<file path="src/rtl/rocketcpu_dbg_pkg.sv">
// rocketcpu_dbg_pkg: shared constants and state types for the serial debug Wishbone bridge.
package rocketcpu_dbg_pkg;
    localparam logic [7:0] CMD_WR  = 8'h57;
    localparam logic [7:0] CMD_RD  = 8'h52;
    localparam logic [7:0] RSP_OK  = 8'h4B;
    localparam logic [7:0] RSP_TO  = 8'h54;
    localparam logic [7:0] RSP_ERR = 8'h3F;
    typedef enum logic [2:0] {ST_IDLE, ST_ADDR, ST_DATA, ST_BUS, ST_RESP, ST_RDAT} state_t;
    typedef enum logic [1:0] {RX_IDLE, RX_START, RX_DATA, RX_STOP} rx_state_t;
endpackage

</file>
<file path="src/rtl/rocketcpu_dbg_uart_phy.sv">
// rocketcpu_dbg_uart_phy: 8N1 serial receiver and transmitter, LSB first.
//   clk_i, rst_ni       : clock, asynchronous active-low reset
//   rx_i                : asynchronous serial input, idle high
//   rx_byte_o/rx_valid_o: received byte, valid for one cycle when its stop bit is high
//   tx_o                : registered serial output, idle high
//   tx_byte_i/tx_start_i: byte to send, accepted while tx_busy_o is low
//   tx_busy_o           : high from start until the stop bit has ended
module rocketcpu_dbg_uart_phy
    import rocketcpu_dbg_pkg::*;
#(
    parameter int CLKS_PER_BIT = 104
) (
    input  logic       clk_i,
    input  logic       rst_ni,
    input  logic       rx_i,
    output logic       tx_o,
    output logic [7:0] rx_byte_o,
    output logic       rx_valid_o,
    input  logic [7:0] tx_byte_i,
    input  logic       tx_start_i,
    output logic       tx_busy_o
);
    localparam int CW = $clog2(CLKS_PER_BIT);
    localparam logic [CW-1:0] FULL = CW'(CLKS_PER_BIT - 1);
    localparam logic [CW-1:0] HALF = CW'(CLKS_PER_BIT / 2 - 1);
    // [0],[1] synchronise; [2] is the previous synchronised level for edge detection
    logic [2:0] sync_q;
    rx_state_t rx_st_q, rx_st_d;
    logic [CW-1:0] rx_cnt_q, rx_cnt_d, tx_cnt_q, tx_cnt_d;
    logic [2:0] rx_bit_q, rx_bit_d;
    logic [7:0] rx_sh_q, rx_sh_d;
    logic rx_valid_q, rx_valid_d, tx_q, tx_d, tx_busy_q, tx_busy_d;
    logic [8:0] tx_sh_q, tx_sh_d;
    logic [3:0] tx_idx_q, tx_idx_d;
    logic rx_s, rx_prev;
    assign rx_s       = sync_q[1];
    assign rx_prev    = sync_q[2];
    assign rx_byte_o  = rx_sh_q;
    assign rx_valid_o = rx_valid_q;
    assign tx_o       = tx_q;
    assign tx_busy_o  = tx_busy_q;
    always_comb begin
        rx_st_d    = rx_st_q;
        rx_cnt_d   = rx_cnt_q + 1'b1;
        rx_bit_d   = rx_bit_q;
        rx_sh_d    = rx_sh_q;
        rx_valid_d = 1'b0;
        case (rx_st_q)
            RX_IDLE: begin
                rx_cnt_d = '0;
                if (rx_prev && !rx_s) rx_st_d = RX_START;
            end
            // a start bit that is high again at half bit was a glitch
            RX_START: if (rx_cnt_q == HALF) begin
                rx_cnt_d = '0;
                rx_bit_d = '0;
                rx_st_d  = rx_s ? RX_IDLE : RX_DATA;
            end
            RX_DATA: if (rx_cnt_q == FULL) begin
                rx_cnt_d = '0;
                rx_sh_d  = {rx_s, rx_sh_q[7:1]};
                rx_bit_d = rx_bit_q + 3'd1;
                if (rx_bit_q == 3'd7) rx_st_d = RX_STOP;
            end
            RX_STOP: if (rx_cnt_q == FULL) begin
                rx_valid_d = rx_s;
                rx_st_d    = RX_IDLE;
            end
            default: rx_st_d = RX_IDLE;
        endcase
    end
    // tx_sh_q holds the remaining data bits with the stop bit above them
    always_comb begin
        tx_d      = tx_q;
        tx_sh_d   = tx_sh_q;
        tx_idx_d  = tx_idx_q;
        tx_busy_d = tx_busy_q;
        tx_cnt_d  = tx_cnt_q + 1'b1;
        if (!tx_busy_q) begin
            tx_cnt_d = '0;
            if (tx_start_i) begin
                tx_busy_d = 1'b1;
                tx_d      = 1'b0;
                tx_sh_d   = {1'b1, tx_byte_i};
                tx_idx_d  = '0;
            end
        end else if (tx_cnt_q == FULL) begin
            tx_cnt_d  = '0;
            tx_idx_d  = tx_idx_q + 4'd1;
            tx_d      = tx_sh_q[0];
            tx_sh_d   = {1'b1, tx_sh_q[8:1]};
            tx_busy_d = tx_idx_q != 4'd9;
        end
    end
    always_ff @(posedge clk_i or negedge rst_ni) begin
        if (!rst_ni) begin
            sync_q     <= 3'b111;
            rx_st_q    <= RX_IDLE;
            rx_cnt_q   <= '0;
            rx_bit_q   <= '0;
            rx_sh_q    <= '0;
            rx_valid_q <= 1'b0;
            tx_q       <= 1'b1;
            tx_sh_q    <= '1;
            tx_idx_q   <= '0;
            tx_cnt_q   <= '0;
            tx_busy_q  <= 1'b0;
        end else begin
            sync_q     <= {sync_q[1:0], rx_i};
            rx_st_q    <= rx_st_d;
            rx_cnt_q   <= rx_cnt_d;
            rx_bit_q   <= rx_bit_d;
            rx_sh_q    <= rx_sh_d;
            rx_valid_q <= rx_valid_d;
            tx_q       <= tx_d;
            tx_sh_q    <= tx_sh_d;
            tx_idx_q   <= tx_idx_d;
            tx_cnt_q   <= tx_cnt_d;
            tx_busy_q  <= tx_busy_d;
        end
    end
endmodule

</file>
<file path="src/rtl/rocketcpu_uart_wb_master.sv">
// rocketcpu_uart_wb_master: serial debug commands become single 32-bit Wishbone read/write cycles.
//   i_wb_clk, i_wb_rst_n : clock, asynchronous active-low reset
//   i_dbg_rx, o_dbg_tx   : host serial line, 8N1, idle high
//   o_wb_adr/dat/sel/we/cyc, i_wb_rdt/ack : Wishbone initiator port (cyc doubles as stb)
//   o_busy               : high from the first command byte until the last reply byte has left
module rocketcpu_uart_wb_master
    import rocketcpu_dbg_pkg::*;
#(
    parameter int CLKS_PER_BIT = 104,
    parameter int ACK_TIMEOUT  = 1024
) (
    input  logic        i_wb_clk,
    input  logic        i_wb_rst_n,
    input  logic        i_dbg_rx,
    output logic        o_dbg_tx,
    output logic [31:0] o_wb_adr,
    output logic [31:0] o_wb_dat,
    output logic [3:0]  o_wb_sel,
    output logic        o_wb_we,
    output logic        o_wb_cyc,
    input  logic [31:0] i_wb_rdt,
    input  logic        i_wb_ack,
    output logic        o_busy
);
    state_t state_q, state_d;
    logic [31:0] adr_q, adr_d, dat_q, dat_d, rdt_q, rdt_d;
    logic [15:0] to_q, to_d;
    logic [7:0] resp_q, resp_d, rx_byte;
    logic [1:0] cnt_q, cnt_d;
    logic we_q, we_d, rd_ok_q, rd_ok_d, sent_q, sent_d, busy_q, busy_d;
    logic rx_valid, tx_start, tx_busy, tx_done;
    rocketcpu_dbg_uart_phy #(.CLKS_PER_BIT(CLKS_PER_BIT)) u_phy (
        .clk_i      (i_wb_clk),
        .rst_ni     (i_wb_rst_n),
        .rx_i       (i_dbg_rx),
        .tx_o       (o_dbg_tx),
        .rx_byte_o  (rx_byte),
        .rx_valid_o (rx_valid),
        .tx_byte_i  (state_q == ST_RDAT ? rdt_q[31:24] : resp_q),
        .tx_start_i (tx_start),
        .tx_busy_o  (tx_busy)
    );
    // sent_q marks a byte handed to the PHY; its busy flag rises on the same edge
    assign tx_done  = sent_q && !tx_busy;
    assign o_wb_cyc = state_q == ST_BUS;
    assign o_wb_sel = {4{o_wb_cyc}};
    assign o_wb_adr = adr_q;
    assign o_wb_dat = dat_q;
    assign o_wb_we  = we_q;
    assign o_busy   = busy_q;
    always_comb begin
        state_d  = state_q;
        adr_d    = adr_q;
        dat_d    = dat_q;
        rdt_d    = rdt_q;
        we_d     = we_q;
        cnt_d    = cnt_q;
        to_d     = '0;
        resp_d   = resp_q;
        rd_ok_d  = rd_ok_q;
        sent_d   = sent_q;
        busy_d   = busy_q;
        tx_start = 1'b0;
        case (state_q)
            ST_IDLE: if (rx_valid) begin
                busy_d  = 1'b1;
                cnt_d   = '0;
                sent_d  = 1'b0;
                rd_ok_d = 1'b0;
                resp_d  = RSP_ERR;
                we_d    = rx_byte == CMD_WR;
                state_d = (rx_byte == CMD_WR || rx_byte == CMD_RD) ? ST_ADDR : ST_RESP;
            end
            ST_ADDR: if (rx_valid) begin
                adr_d = {adr_q[23:0], rx_byte};
                cnt_d = cnt_q + 2'd1;
                if (cnt_q == 2'd3) state_d = we_q ? ST_DATA : ST_BUS;
            end
            ST_DATA: if (rx_valid) begin
                dat_d = {dat_q[23:0], rx_byte};
                cnt_d = cnt_q + 2'd1;
                if (cnt_q == 2'd3) state_d = ST_BUS;
            end
            // ack wins over the timeout when both land on the same edge
            ST_BUS: begin
                to_d = to_q + 16'd1;
                if (i_wb_ack) begin
                    state_d = ST_RESP;
                    resp_d  = RSP_OK;
                    rd_ok_d = !we_q;
                    if (!we_q) rdt_d = i_wb_rdt;
                end else if (to_q == 16'(ACK_TIMEOUT - 1)) begin
                    state_d = ST_RESP;
                    resp_d  = RSP_TO;
                end
            end
            ST_RESP, ST_RDAT: begin
                tx_start = !sent_q;
                sent_d   = 1'b1;
                if (tx_done) begin
                    sent_d = 1'b0;
                    if (state_q == ST_RDAT) begin
                        rdt_d = {rdt_q[23:0], 8'h00};
                        cnt_d = cnt_q + 2'd1;
                    end
                    if (state_q == ST_RESP && rd_ok_q) begin
                        state_d = ST_RDAT;
                        cnt_d   = '0;
                    end else if (state_q == ST_RESP || cnt_q == 2'd3) begin
                        state_d = ST_IDLE;
                        busy_d  = 1'b0;
                    end
                end
            end
            default: state_d = ST_IDLE;
        endcase
    end
    always_ff @(posedge i_wb_clk or negedge i_wb_rst_n) begin
        if (!i_wb_rst_n) begin
            state_q <= ST_IDLE;
            adr_q   <= '0;
            dat_q   <= '0;
            rdt_q   <= '0;
            we_q    <= 1'b0;
            cnt_q   <= '0;
            to_q    <= '0;
            resp_q  <= '0;
            rd_ok_q <= 1'b0;
            sent_q  <= 1'b0;
            busy_q  <= 1'b0;
        end else begin
            state_q <= state_d;
            adr_q   <= adr_d;
            dat_q   <= dat_d;
            rdt_q   <= rdt_d;
            we_q    <= we_d;
            cnt_q   <= cnt_d;
            to_q    <= to_d;
            resp_q  <= resp_d;
            rd_ok_q <= rd_ok_d;
            sent_q  <= sent_d;
            busy_q  <= busy_d;
        end
    end
endmodule

</file>
<file path="config.mk">
export PLATFORM = ihp-sg13g2
export DESIGN_NAME = rocketcpu_uart_wb_master
export DESIGN_NICKNAME = d
export VERILOG_FILES = /design/src/rtl/rocketcpu_dbg_pkg.sv /design/src/rtl/rocketcpu_dbg_uart_phy.sv /design/src/rtl/rocketcpu_uart_wb_master.sv
export SDC_FILE = /design/constraint.sdc
export NUM_CORES = 1
export LEC_CHECK = 0
export BUFFER_PORTS_ARGS = -buffer_cell sg13g2_buf_4
export CORE_MARGIN = 20
export CORE_UTILIZATION = 39
export CTS_BUF_LIST = sg13g2_buf_8
export CTS_CLUSTER_DIAMETER = 100
export DETAILED_ROUTE_END_ITERATION = 8
export HOLD_SLACK_MARGIN = 0.02
export PLACE_DENSITY_LB_ADDON = 0.05
export SLEW_MARGIN = 15
export SYNTH_ARGS = -nofsm -noshare
export SYNTH_HDL_FRONTEND = slang
export SYNTH_HIERARCHICAL = 1
export SYNTH_SLANG_ARGS = --single-unit
</file>
<file path="constraint.sdc">
create_clock -name i_wb_clk -period 1.4 [get_ports i_wb_clk]
set_input_delay 0.14 -clock i_wb_clk [delete_from_list [all_inputs] [get_ports i_wb_clk]]
set_output_delay 0.14 -clock i_wb_clk [all_outputs]
set_load 0.05 [all_outputs]
</file>
==> impl_metrics.yaml, run 1 <==
timing:
  rsz0062_at_grt: "false"
  setup-tns-final_ns: 0
  hold_slack_ns: 0.04845
  fin_worst_skew_ns: 0.007502
  hold_violations: 0
  setup_viol: 0
  worstMarginPinSlew_ns: 0.3796
  fmax_mhz: 790.4
  period_share_pct: 90.37
  drv_slew: 0
  setup_slack_ns: 0.1348
  period_minus_slack_ns: 1.265
  drv_fanout: 1
  maxSlewHeadroom_pct: 84.86
critical_path:
  worst_ep_required_time_ns: 1.59
  timing.rr.start: "to_q[0]$_DFF_PN0_"
  reg2reg_to: "resp_q[3]$_DFFE_PN0P_"
  r2r_cells: 5
  endpoint_kind: "flip-flop"
  path_max_fanout: 6
  r2r_setup_slack_ns: 0.13
  criticalPathCategory: "reg -> reg"
  arrival_ns: 1.45
  startpoint_type: "flip-flop"
power:
  pwr_density_cell_mw_per_mm2: 638.9
  leakage_nw: 1227
  ir_drop_mv: 33.90
  p_total_mw: 10.96
synthesis:
  synth_seq_cells: 170
  yosys.area.top_type_share_pct: 60.10
  synth_area_leaders: "dfrbpq_1 60%, mux2_1 11%, o21ai_1 4.0%, nand2_1 3.8%, a21oi_1 3.1%"
  yosysMostFrequentCell: "dfrbpq_1"
  ys_types: 34
  ys_seq_area_share_pct: 60.10
  netlist_area_mm2: 0.01386
  netlist_top_cells_count: "170 x dfrbpq_1, 83 x mux2_1, 73 x nand2_1"
  synthCells: 691
  syn_avg_cell_area_um2: 20.06
  ys_warn_count: 4
  synth_top_cell_by_area: "dfrbpq_1"
  synthFlopType: "dfrbpq_1"
  synth_fp_nets: 727
min_path:
  hold_path_class: "in -> reg"
  hold_end: "rdt_q[23]$_DFFE_PN0P_"
  min_from: "i_wb_rdt[23]"
  whs_path_depth: 3
floorplan:
  num_rows: 49
  die_x_um: 228.5
  nWellTaps: 0
  coreArea_mm2: 0.03485
  initial_core_util_pct: 39.76
  die_area_mm2: 0.05221
  die_y_um: 228.5
  pin_count: 108
cts:
  clock_sink_count: 170
  cts_buffers: 49
  clk_latency_ns: 0.30
  clk_path_buf_depth: 3
  cts_tree: "done"
  clk_pin_slew_ns: 0.03
  cts_max_level: 5
  cts_root_buf: "buf_8"
placement:
  pre_cts_slack_ns: 0.1240
  io_buffers: 107
  dp_hpwl_mm: 19.50
  place.gp.congestion: 0.5055
global_routing:
  grt_util_all_layers_pct: 6.557
  globalRouteOverflowTotal: 0
  antenna_found_initial: 0
  grt_max_degree: 17
  grt_pass1_vias: 6004
  grt_pass1_wl_mm: 39.98
routing:
  drtIter0Drc: 226
  drc: 0
  dr.pass1.iters: 4
  drt-wirelength-per-cell_um: 27.46
  routed_wl_mm: 25.29
  vias: 5570
  routed_via_density: 6.048
  ant_nets: 0
status:
  status: "complete, but fails checks"
  violations: "fanout limit"
layout:
  fin_util_pct: 49.20
  nets: 949
  drive_gt1_share_pct: 19.33
  n_antenna_cell: 0
  areaGrowthSynthToFinish_pct: 23.74
job:
  drv_cap: 0
## flip-flops by register name, indices dropped and copies added (netlist names)
register / cells
resp_q: 4
to_q: 16
rd_ok_q: 1
u_phy/tx_o: 1
o_wb_dat: 32
u_phy/rx_bit_q: 3
u_phy/rx_cnt_q: 7
state_q: 3
u_phy/tx_sh_q: 8
u_phy/rx_st_q: 2
u_phy/tx_busy_o: 1
cnt_q: 2
u_phy/rx_byte_o: 8
sent_q: 1
u_phy/sync_q: 3
u_phy/tx_cnt_q: 7
o_wb_adr: 32
u_phy/tx_idx_q: 4
o_wb_we: 1
o_busy: 1
u_phy/rx_valid_o: 1
rdt_q: 32
## metrics by stage
stage	std cells	cell area, um2
after floorplan	691	13860
after global placement	851	15760
after detailed placement	851	15760
after CTS	921	17140
after global routing	921	17150
final	921	17150
## how the worst max path moves through the flow
stage	from	endpoint	slack, ns	depth (start not counted)
3_3_place_gp	to_q[0]$_DFF_PN0_	resp_q[3]$_DFFE_PN0P_	0.16	5
5_1_grt	state_q[2]$_DFFE_PN0P_	rdt_q[12]$_DFFE_PN0P_	0.01	8
4_1_cts	state_q[0]$_DFFE_PN0P_	o_wb_sel[3]	0.05	5
2_1_floorplan	state_q[1]$_DFFE_PN0P_	u_phy/tx_sh_q[5]$_DFFE_PN1P_	0.14	9
3_5_place_dp	to_q[0]$_DFF_PN0_	resp_q[5]$_DFFE_PN0P_	0.12	5
6_report	to_q[0]$_DFF_PN0_	resp_q[3]$_DFFE_PN0P_	0.13	5
## area by class of cell
class | count | area, um2
Timing Repair Buffer | 211 | 2440
Fill cell | 1964 | 17700
Sequential cell | 170 | 8328
Clock inverter | 10 | 54.43
Inverter | 20 | 108.9
Multi-Input combinational cell | 461 | 5060
Clock buffer | 49 | 1156
## layout by cell type, fill, tap and decap left out, drive strengths merged
cell type	synthesis	routed
nor3	8	8
a21oi	47	47
nand3b	3	3
xnor2	18	18
o21ai	61	61
buf	40	249
mux2	83	83
nand2	76	76
a21o	10	10
a221oi	2	2
nor2b	6	6
and4	3	3
xor2	11	11
and3	3	3
a22oi	5	5
nor4	10	10
inv	20	30
or2	4	4
dfrbpq	170	170
nand3	10	10
and2	31	31
nor2	48	48
dlygate4sd3	0	11
nand2b	9	9
nand4	11	11
or3	2	2
## worst max-delay path, cell delays in order, from the launching register on
cell and delay [ns]:
dfrbpq_1 0.24, nand4_1 0.20, or2_2 0.19, o21ai_1 0.24, nand2_1 0.15, a21o_1 0.14
## per-layer routing
layer | up-vias | track usage, % | wire [um]
Metal1 | 2970 | - | -
Metal2 | 2526 | 16.38 | 13480
Metal4 | 4 | 0 | 455
Metal5 | - | 0 | 20
Metal3 | 70 | 10.48 | 11330
## what timing repair did
item / 4_1_cts / 5_1_grt
pin swaps: 0 / 0
setup buffers: 1 / 0
endpoints found under the setup margin: 5 / 5
gates resized for setup: 0 / 0
hold endpoints to repair: 10 / 1
hold buffers: 10 / 1
## logic make-up (layout without fill, tap and decap cells)
group,count (synthesis),in the layout,share of synthesized area (%)
and+or+nand+nor,224,224,14.02
DFF,170,170,60.10
AOI/OAI and AO/OA,125,125,8.587
muxes,83,83,10.87
buffers and inverters,60,290,3.391
xor gates and xnor gates,29,29,3.037
## power breakdown
part	internal [mW]	total [mW]	switching [mW]
Clock	2.58	3.98	1.40
Combinational	0.138	0.290	0.151
Sequential	6.63	6.69	0.0621
Note: power is estimated with default switching activity, not from simulation.
==> run 2: changes to the inputs <==
ABC_CLOCK_PERIOD_IN_PS = 1400   (was unset)
CTS_BUF_LIST = sg13g2_buf_4   (was sg13g2_buf_8)
==> run 2 against run 1 <==
Effect of this change: the flow still finishes with violations (fanout limit); clock-buffer cell count is the same; sequential share of layout area grew 0.20 points; maximum frequency grew 0.14%; combinational power grew 14%; routed wire length grew 0.96%; via count grew 1.3%; global-route usage is essentially flat; critical path depth shrank 1; final area shrank 0.38%; highest routed layer is now Metal4.
==> impl_metrics.yaml, run 2 (same netlist as run 1, synthesis figures left out) <==
layout:
  mostFrequentLayoutCell: "dfrbpq_1"
  n_antenna_cell: 0
  drive_gt1_share_pct: 19.07
  final_area_mm2: 0.01708
  final_cell_mix: "169 x dfrbpq_1, 156 x buf_4, 83 x mux2_1, 83 x buf_1, 73 x nand2_1"
  nets: 972
  areaGrowthSynthToFinish_pct: 23.27
power:
  leakage_nw: 1223
  pwr_density_cell_mw_per_mm2: 553.9
  ir_drop_mv: 7.982
routing:
  ant_nets: 0
  wl_metal4_um: 452
  routed_wl_mm: 25.53
  routed_via_density: 5.975
  drc: 0
  drtIter0Drc: 220
  vias: 5640
  metal2_length_mm: 13.68
  wl_metal3_mm: 11.40
  drt-wirelength-per-cell_um: 27.05
  dr.pass1.iters: 4
global_routing:
  grt_util_all_layers_pct: 6.604
  grt_pass1_wl_mm: 40.21
  grt_pass1_vias: 6084
  globalRouteOverflowTotal: 0
  antenna_found_initial: 0
  grt_max_degree: 17
cts:
  cts_root_buf: "buf_4"
  clk_latency_ns: 0.40
  clk_pin_slew_ns: 0.05
  cts_max_level: 5
  cts_tree: "done"
  cts_buffers: 49
  clock_sink_count: 170
  clk_path_buf_depth: 3
floorplan:
  coreArea_mm2: 0.03485
  die_area_mm2: 0.05221
  die_y_um: 228.5
  initial_core_util_pct: 39.76
  pin_count: 108
  num_rows: 49
  nWellTaps: 0
  die_x_um: 228.5
critical_path:
  endpoint_kind: "output port"
  path_max_fanout: 7
  r2r_setup_slack_ns: 0.14
  criticalPathCategory: "reg -> out"
  r2r_cells: 5
  startpoint_type: "flip-flop"
  worst_ep_required_time_ns: 1.26
  arrival_ns: 1.12
  reg2reg_to: "resp_q[5]$_DFFE_PN0P_"
  timing.rr.start: "to_q[1]$_DFF_PN0_"
min_path:
  hold_path_class: "in -> async"
placement:
  place.gp.congestion: 0.5055
  io_buffers: 107
  dp_hpwl_mm: 19.50
  placed_cell_area_mm2: 0.01576
timing:
  maxSlewHeadroom_pct: 84.57
  drv_fanout: 1
  fin_worst_skew_ns: 0.01725
  period_share_pct: 90.25
  hold_violations: 0
  drv_slew: 0
  worstMarginPinSlew_ns: 0.3869
  rsz0062_at_grt: "false"
  period_minus_slack_ns: 1.263
  setup-tns-final_ns: 0
  fmax_mhz: 791.5
  setup_viol: 0
job:
  drv_cap: 0
status:
  violations: "fanout limit"
  status: "complete, but fails checks"
## run 2: changes by cell type in the layout (fill, tap and decap cells not counted), sizes merged
| cell | change |
|---|---|
| dlygate4sd3 | +23 |
## run 2: worst max-delay path by stage
stage               slack [ns]              startpoint                            to  depth (start not counted)
CTS                      0.006  state_q[0]$_DFFE_PN0P_                   o_wb_sel[3]                          4
global route             0.005  state_q[2]$_DFFE_PN0P_         rdt_q[12]$_DFFE_PN0P_                          8
finish                    0.14  state_q[0]$_DFFE_PN0P_                   o_wb_sel[2]                          4
detailed placement        0.12       to_q[0]$_DFF_PN0_         resp_q[5]$_DFFE_PN0P_                          5
floorplan                 0.14  state_q[1]$_DFFE_PN0P_  u_phy/tx_sh_q[5]$_DFFE_PN1P_                          9
global placement          0.16       to_q[0]$_DFF_PN0_         resp_q[3]$_DFFE_PN0P_                          5
## run 2: routing by layer
metal / global-route usage (%) / vias to the layer above / part of all wire [%]
Metal1: - / 3005 / -
Metal2: 16.54 / 2562 / 54
Metal3: 10.52 / 73 / 45
Metal4: 0 / 0 / 1.8
Metal5: 0 / - / 0
## run 2: critical path, stage by stage (launching register included)
cell	delay [ns]
dfrbpq_2	0.22
buf_2	0.12
nand3b_1	0.12
inv_2	0.11
buf_4	0.16
## run 2: power by group
part | switching, mW | internal (mW)
logic | 0.157 | 0.173
clock network | 1.17 | 1.30
registers | 0.0622 | 6.60
total | 1.39 | 8.07
## run 2: cell type report
cell class                 instances  area (um2)
fill                            1968       17770
multi-input combinational        461        5060
sequential                       170        8330
clock inverter                    10       54.43
inverter                          20       110.7
timing repair buffer             234        2816
clock buffer                      49       711.2
## run 2: metrics by stage
stage / setup WS, ns / util (%) / hold slack, ns / std cells / total power [mW]
after floorplan: 0.1431 / - / 0.1836 / 691 / 6.838
after global placement: 0.1590 / 45.22 / 0.2009 / 851 / 7.006
after detailed placement: 0.1240 / 45.22 / 0.1994 / 851 / 7.014
after CTS: 0.006230 / 49.01 / 0.1055 / 944 / 9.526
after global routing: 0.004790 / 49.02 / 0.08796 / 944 / 9.783
final: 0.1365 / 49.02 / 0.1127 / 944 / 9.462
## run 2: repair_timing
item                                    4_1_cts  5_1_grt
setup buffers                                 1        0
pin swaps                                     0        0
hold buffers                                 34        0
endpoints found under the hold margin        35        0
endpoints found under the setup margin        5        5
gates resized for setup                       0        2
==> run 3: changes to the inputs <==
CORE_ASPECT_RATIO = 1.1   (was unset)
CORE_UTILIZATION = 55   (was 39)
==> run 3 against run 2 <==
Effect of this change: the run still ends with fanout limit unresolved; final area shrank 0.13%; combinational power is essentially flat; routed wire length shrank 5.4%; non-clock buffer count shrank 5; sequential share of layout area grew 0.073 points; sequential power is essentially flat; maximum frequency shrank 2.1%; die area shrank 24%; power grew 0.21%; critical path type unchanged; critical endpoint unchanged.
==> impl_metrics.yaml, run 3 (same netlist as run 1, synthesis figures left out) <==
cts:
  cts_buffers: 49
  clk_pin_slew_ns: 0.05
  clock_sink_count: 170
  clk_latency_ns: 0.39
  clk_path_buf_depth: 3
  cts_root_buf: "buf_4"
  cts_tree: "done"
  cts_max_level: 5
layout:
  drive_gt1_share_pct: 18.85
  mostFrequentLayoutCell: "dfrbpq_1"
  final_cells: 939
  final_cell_mix: "168 x dfrbpq_1, 157 x buf_4, 83 x mux2_1, 82 x buf_1, 73 x nand2_1"
  final_area_mm2: 0.01706
  fin_util_pct: 69.64
  nets: 967
  areaGrowthSynthToFinish_pct: 23.11
  fillers: 1082
  n_antenna_cell: 0
floorplan:
  num_rows: 43
  die_area_mm2: 0.03951
  die_y_um: 206.5
  pin_count: 108
  nWellTaps: 0
  die_x_um: 191.4
  initial_core_util_pct: 56.57
  coreArea_mm2: 0.02450
placement:
  pre_cts_slack_ns: 0.1417
  dp_hpwl_mm: 17.51
  dp_cells: 844
  placed_cell_area_mm2: 0.01571
  place.gp.congestion: 0.5306
  io_buffers: 107
routing:
  vias: 5689
  metal2_length_mm: 13.11
  drtIter0Drc: 353
  drt-wirelength-per-cell_um: 25.72
  wl_metal3_mm: 10.50
  dr.pass1.iters: 4
  wl_metal4_um: 541
  ant_nets: 0
  routed_via_density: 6.059
  drc: 0
  routed_wl_mm: 24.15
timing:
  period_share_pct: 92.19
  drv_slew: 0
  drv_fanout: 1
  hold_violations: 0
  fin_worst_skew_ns: 0.01363
  fmax_mhz: 774.8
  rsz0062_at_grt: "false"
  period_minus_slack_ns: 1.291
  setup_slack_ns: 0.1093
  setup-tns-final_ns: 0
  maxSlewHeadroom_pct: 85.70
  worstMarginPinSlew_ns: 0.3585
  setup_viol: 0
critical_path:
  r2r_setup_slack_ns: 0.15
  endpoint_kind: "output port"
  path_max_fanout: 6
  cpMaxStageDelayCell: "dfrbpq_2"
  crit_top_cell: "buf_4"
  worst-path-buf-inv: 4
  timing.rr.start: "to_q[0]$_DFF_PN0_"
  worst_ep_required_time_ns: 1.26
  critPathMaxStageDelay_ns: 0.21
  r2r_cells: 5
  startpoint_type: "flip-flop"
  cp_cell_sequence: "buf_2 > nand3b_1 > inv_2 > buf_4 > buf_4"
  reg2reg_to: "resp_q[3]$_DFFE_PN0P_"
  criticalPathCategory: "reg -> out"
  arrival_ns: 1.15
  cp_top_family: "buffers and inverters"
global_routing:
  grt_util_all_layers_pct: 8.279
  grt_max_degree: 17
  antenna_found_initial: 0
  grt_pass1_vias: 6021
  grt_pass1_wl_mm: 38.31
  globalRouteOverflowTotal: 0
power:
  pwr-share-comb_pct: 3.5
  seq_power_share_pct: 70.2
  clock_power_share_pct: 26.3
  pwr_density_cell_mw_per_mm2: 555.8
  p_sw_share_pct: 14.86
  p_sw_mw: 1.409
  ir_drop_mv: 5.342
  leakage_nw: 589.3
  internal_power_mw: 8.073
min_path:
  hold_path_class: "in -> async"
job:
  drv_cap: 0
status:
  violations: "fanout limit"
  status: "complete, but fails checks"
-- run 3: changes by cell type in the layout (fill, tap and decap cells not counted) --
cell      delta
buf_8        +1
buf_4        +1
dfrbpq_2     +1
buf_2        -6
buf_1        -1
dfrbpq_1     -1
-- run 3: routing by layer --
| layer | global-route usage [%] | vias to the layer above | part of all wire, % |
|---|---|---|---|
| Metal4 | 0 | 0 | 2.2 |
| Metal1 | - | 2997 | - |
| Metal5 | 0 | - | 0 |
| Metal2 | 21.36 | 2583 | 54 |
| Metal3 | 12.76 | 109 | 43 |
-- run 3: how the worst max path moves through the flow --
stage	startpoint	to	slack [ns]	cells past startpoint
floorplan	state_q[1]$_DFFE_PN0P_	u_phy/tx_sh_q[5]$_DFFE_PN1P_	0.14	9
global placement	to_q[0]$_DFF_PN0_	resp_q[5]$_DFFE_PN0P_	0.17	5
detailed placement	to_q[0]$_DFF_PN0_	resp_q[5]$_DFFE_PN0P_	0.14	5
CTS	state_q[2]$_DFFE_PN0P_	o_wb_sel[2]	0.01	5
global route	state_q[2]$_DFFE_PN0P_	o_wb_sel[2]	0.02	5
finish	state_q[2]$_DFFE_PN0P_	o_wb_sel[2]	0.11	5
-- run 3: power by group through the flow --
stage	Combinational [mW]	Sequential, mW	Clock [mW]
2_1_floorplan	0.110	6.73	0
3_3_place_gp	0.258	6.74	0
3_5_place_dp	0.267	6.74	0
4_1_cts	0.329	6.66	2.54
5_1_grt	0.361	6.66	2.75
6_report	0.329	6.66	2.49
-- run 3: layout make-up --
class | instances | area [um2] | area share, %
Timing Repair Buffer | 229 | 2792 | 16.37
Clock inverter | 10 | 54.43 | 0.3190
Multi-Input combinational cell | 461 | 5060 | 29.66
Inverter | 20 | 110.7 | 0.6487
Clock buffer | 49 | 711.2 | 4.169
Sequential cell | 170 | 8332 | 48.84
-- run 3: per-stage QoR --
stage	hold WS, ns	power, mW
floorplan	0.1836	6.838
global placement	0.1991	6.999
detailed placement	0.1969	7.008
CTS	0.1147	9.522
global route	0.1011	9.768
finish	0.1302	9.483
-- run 3: timing repair --
action,CTS,global route
setup buffers,1,1
resized for setup,4,3
endpoints found under the hold margin,35,0
hold buffers,34,0
setup endpoints to repair,5,5
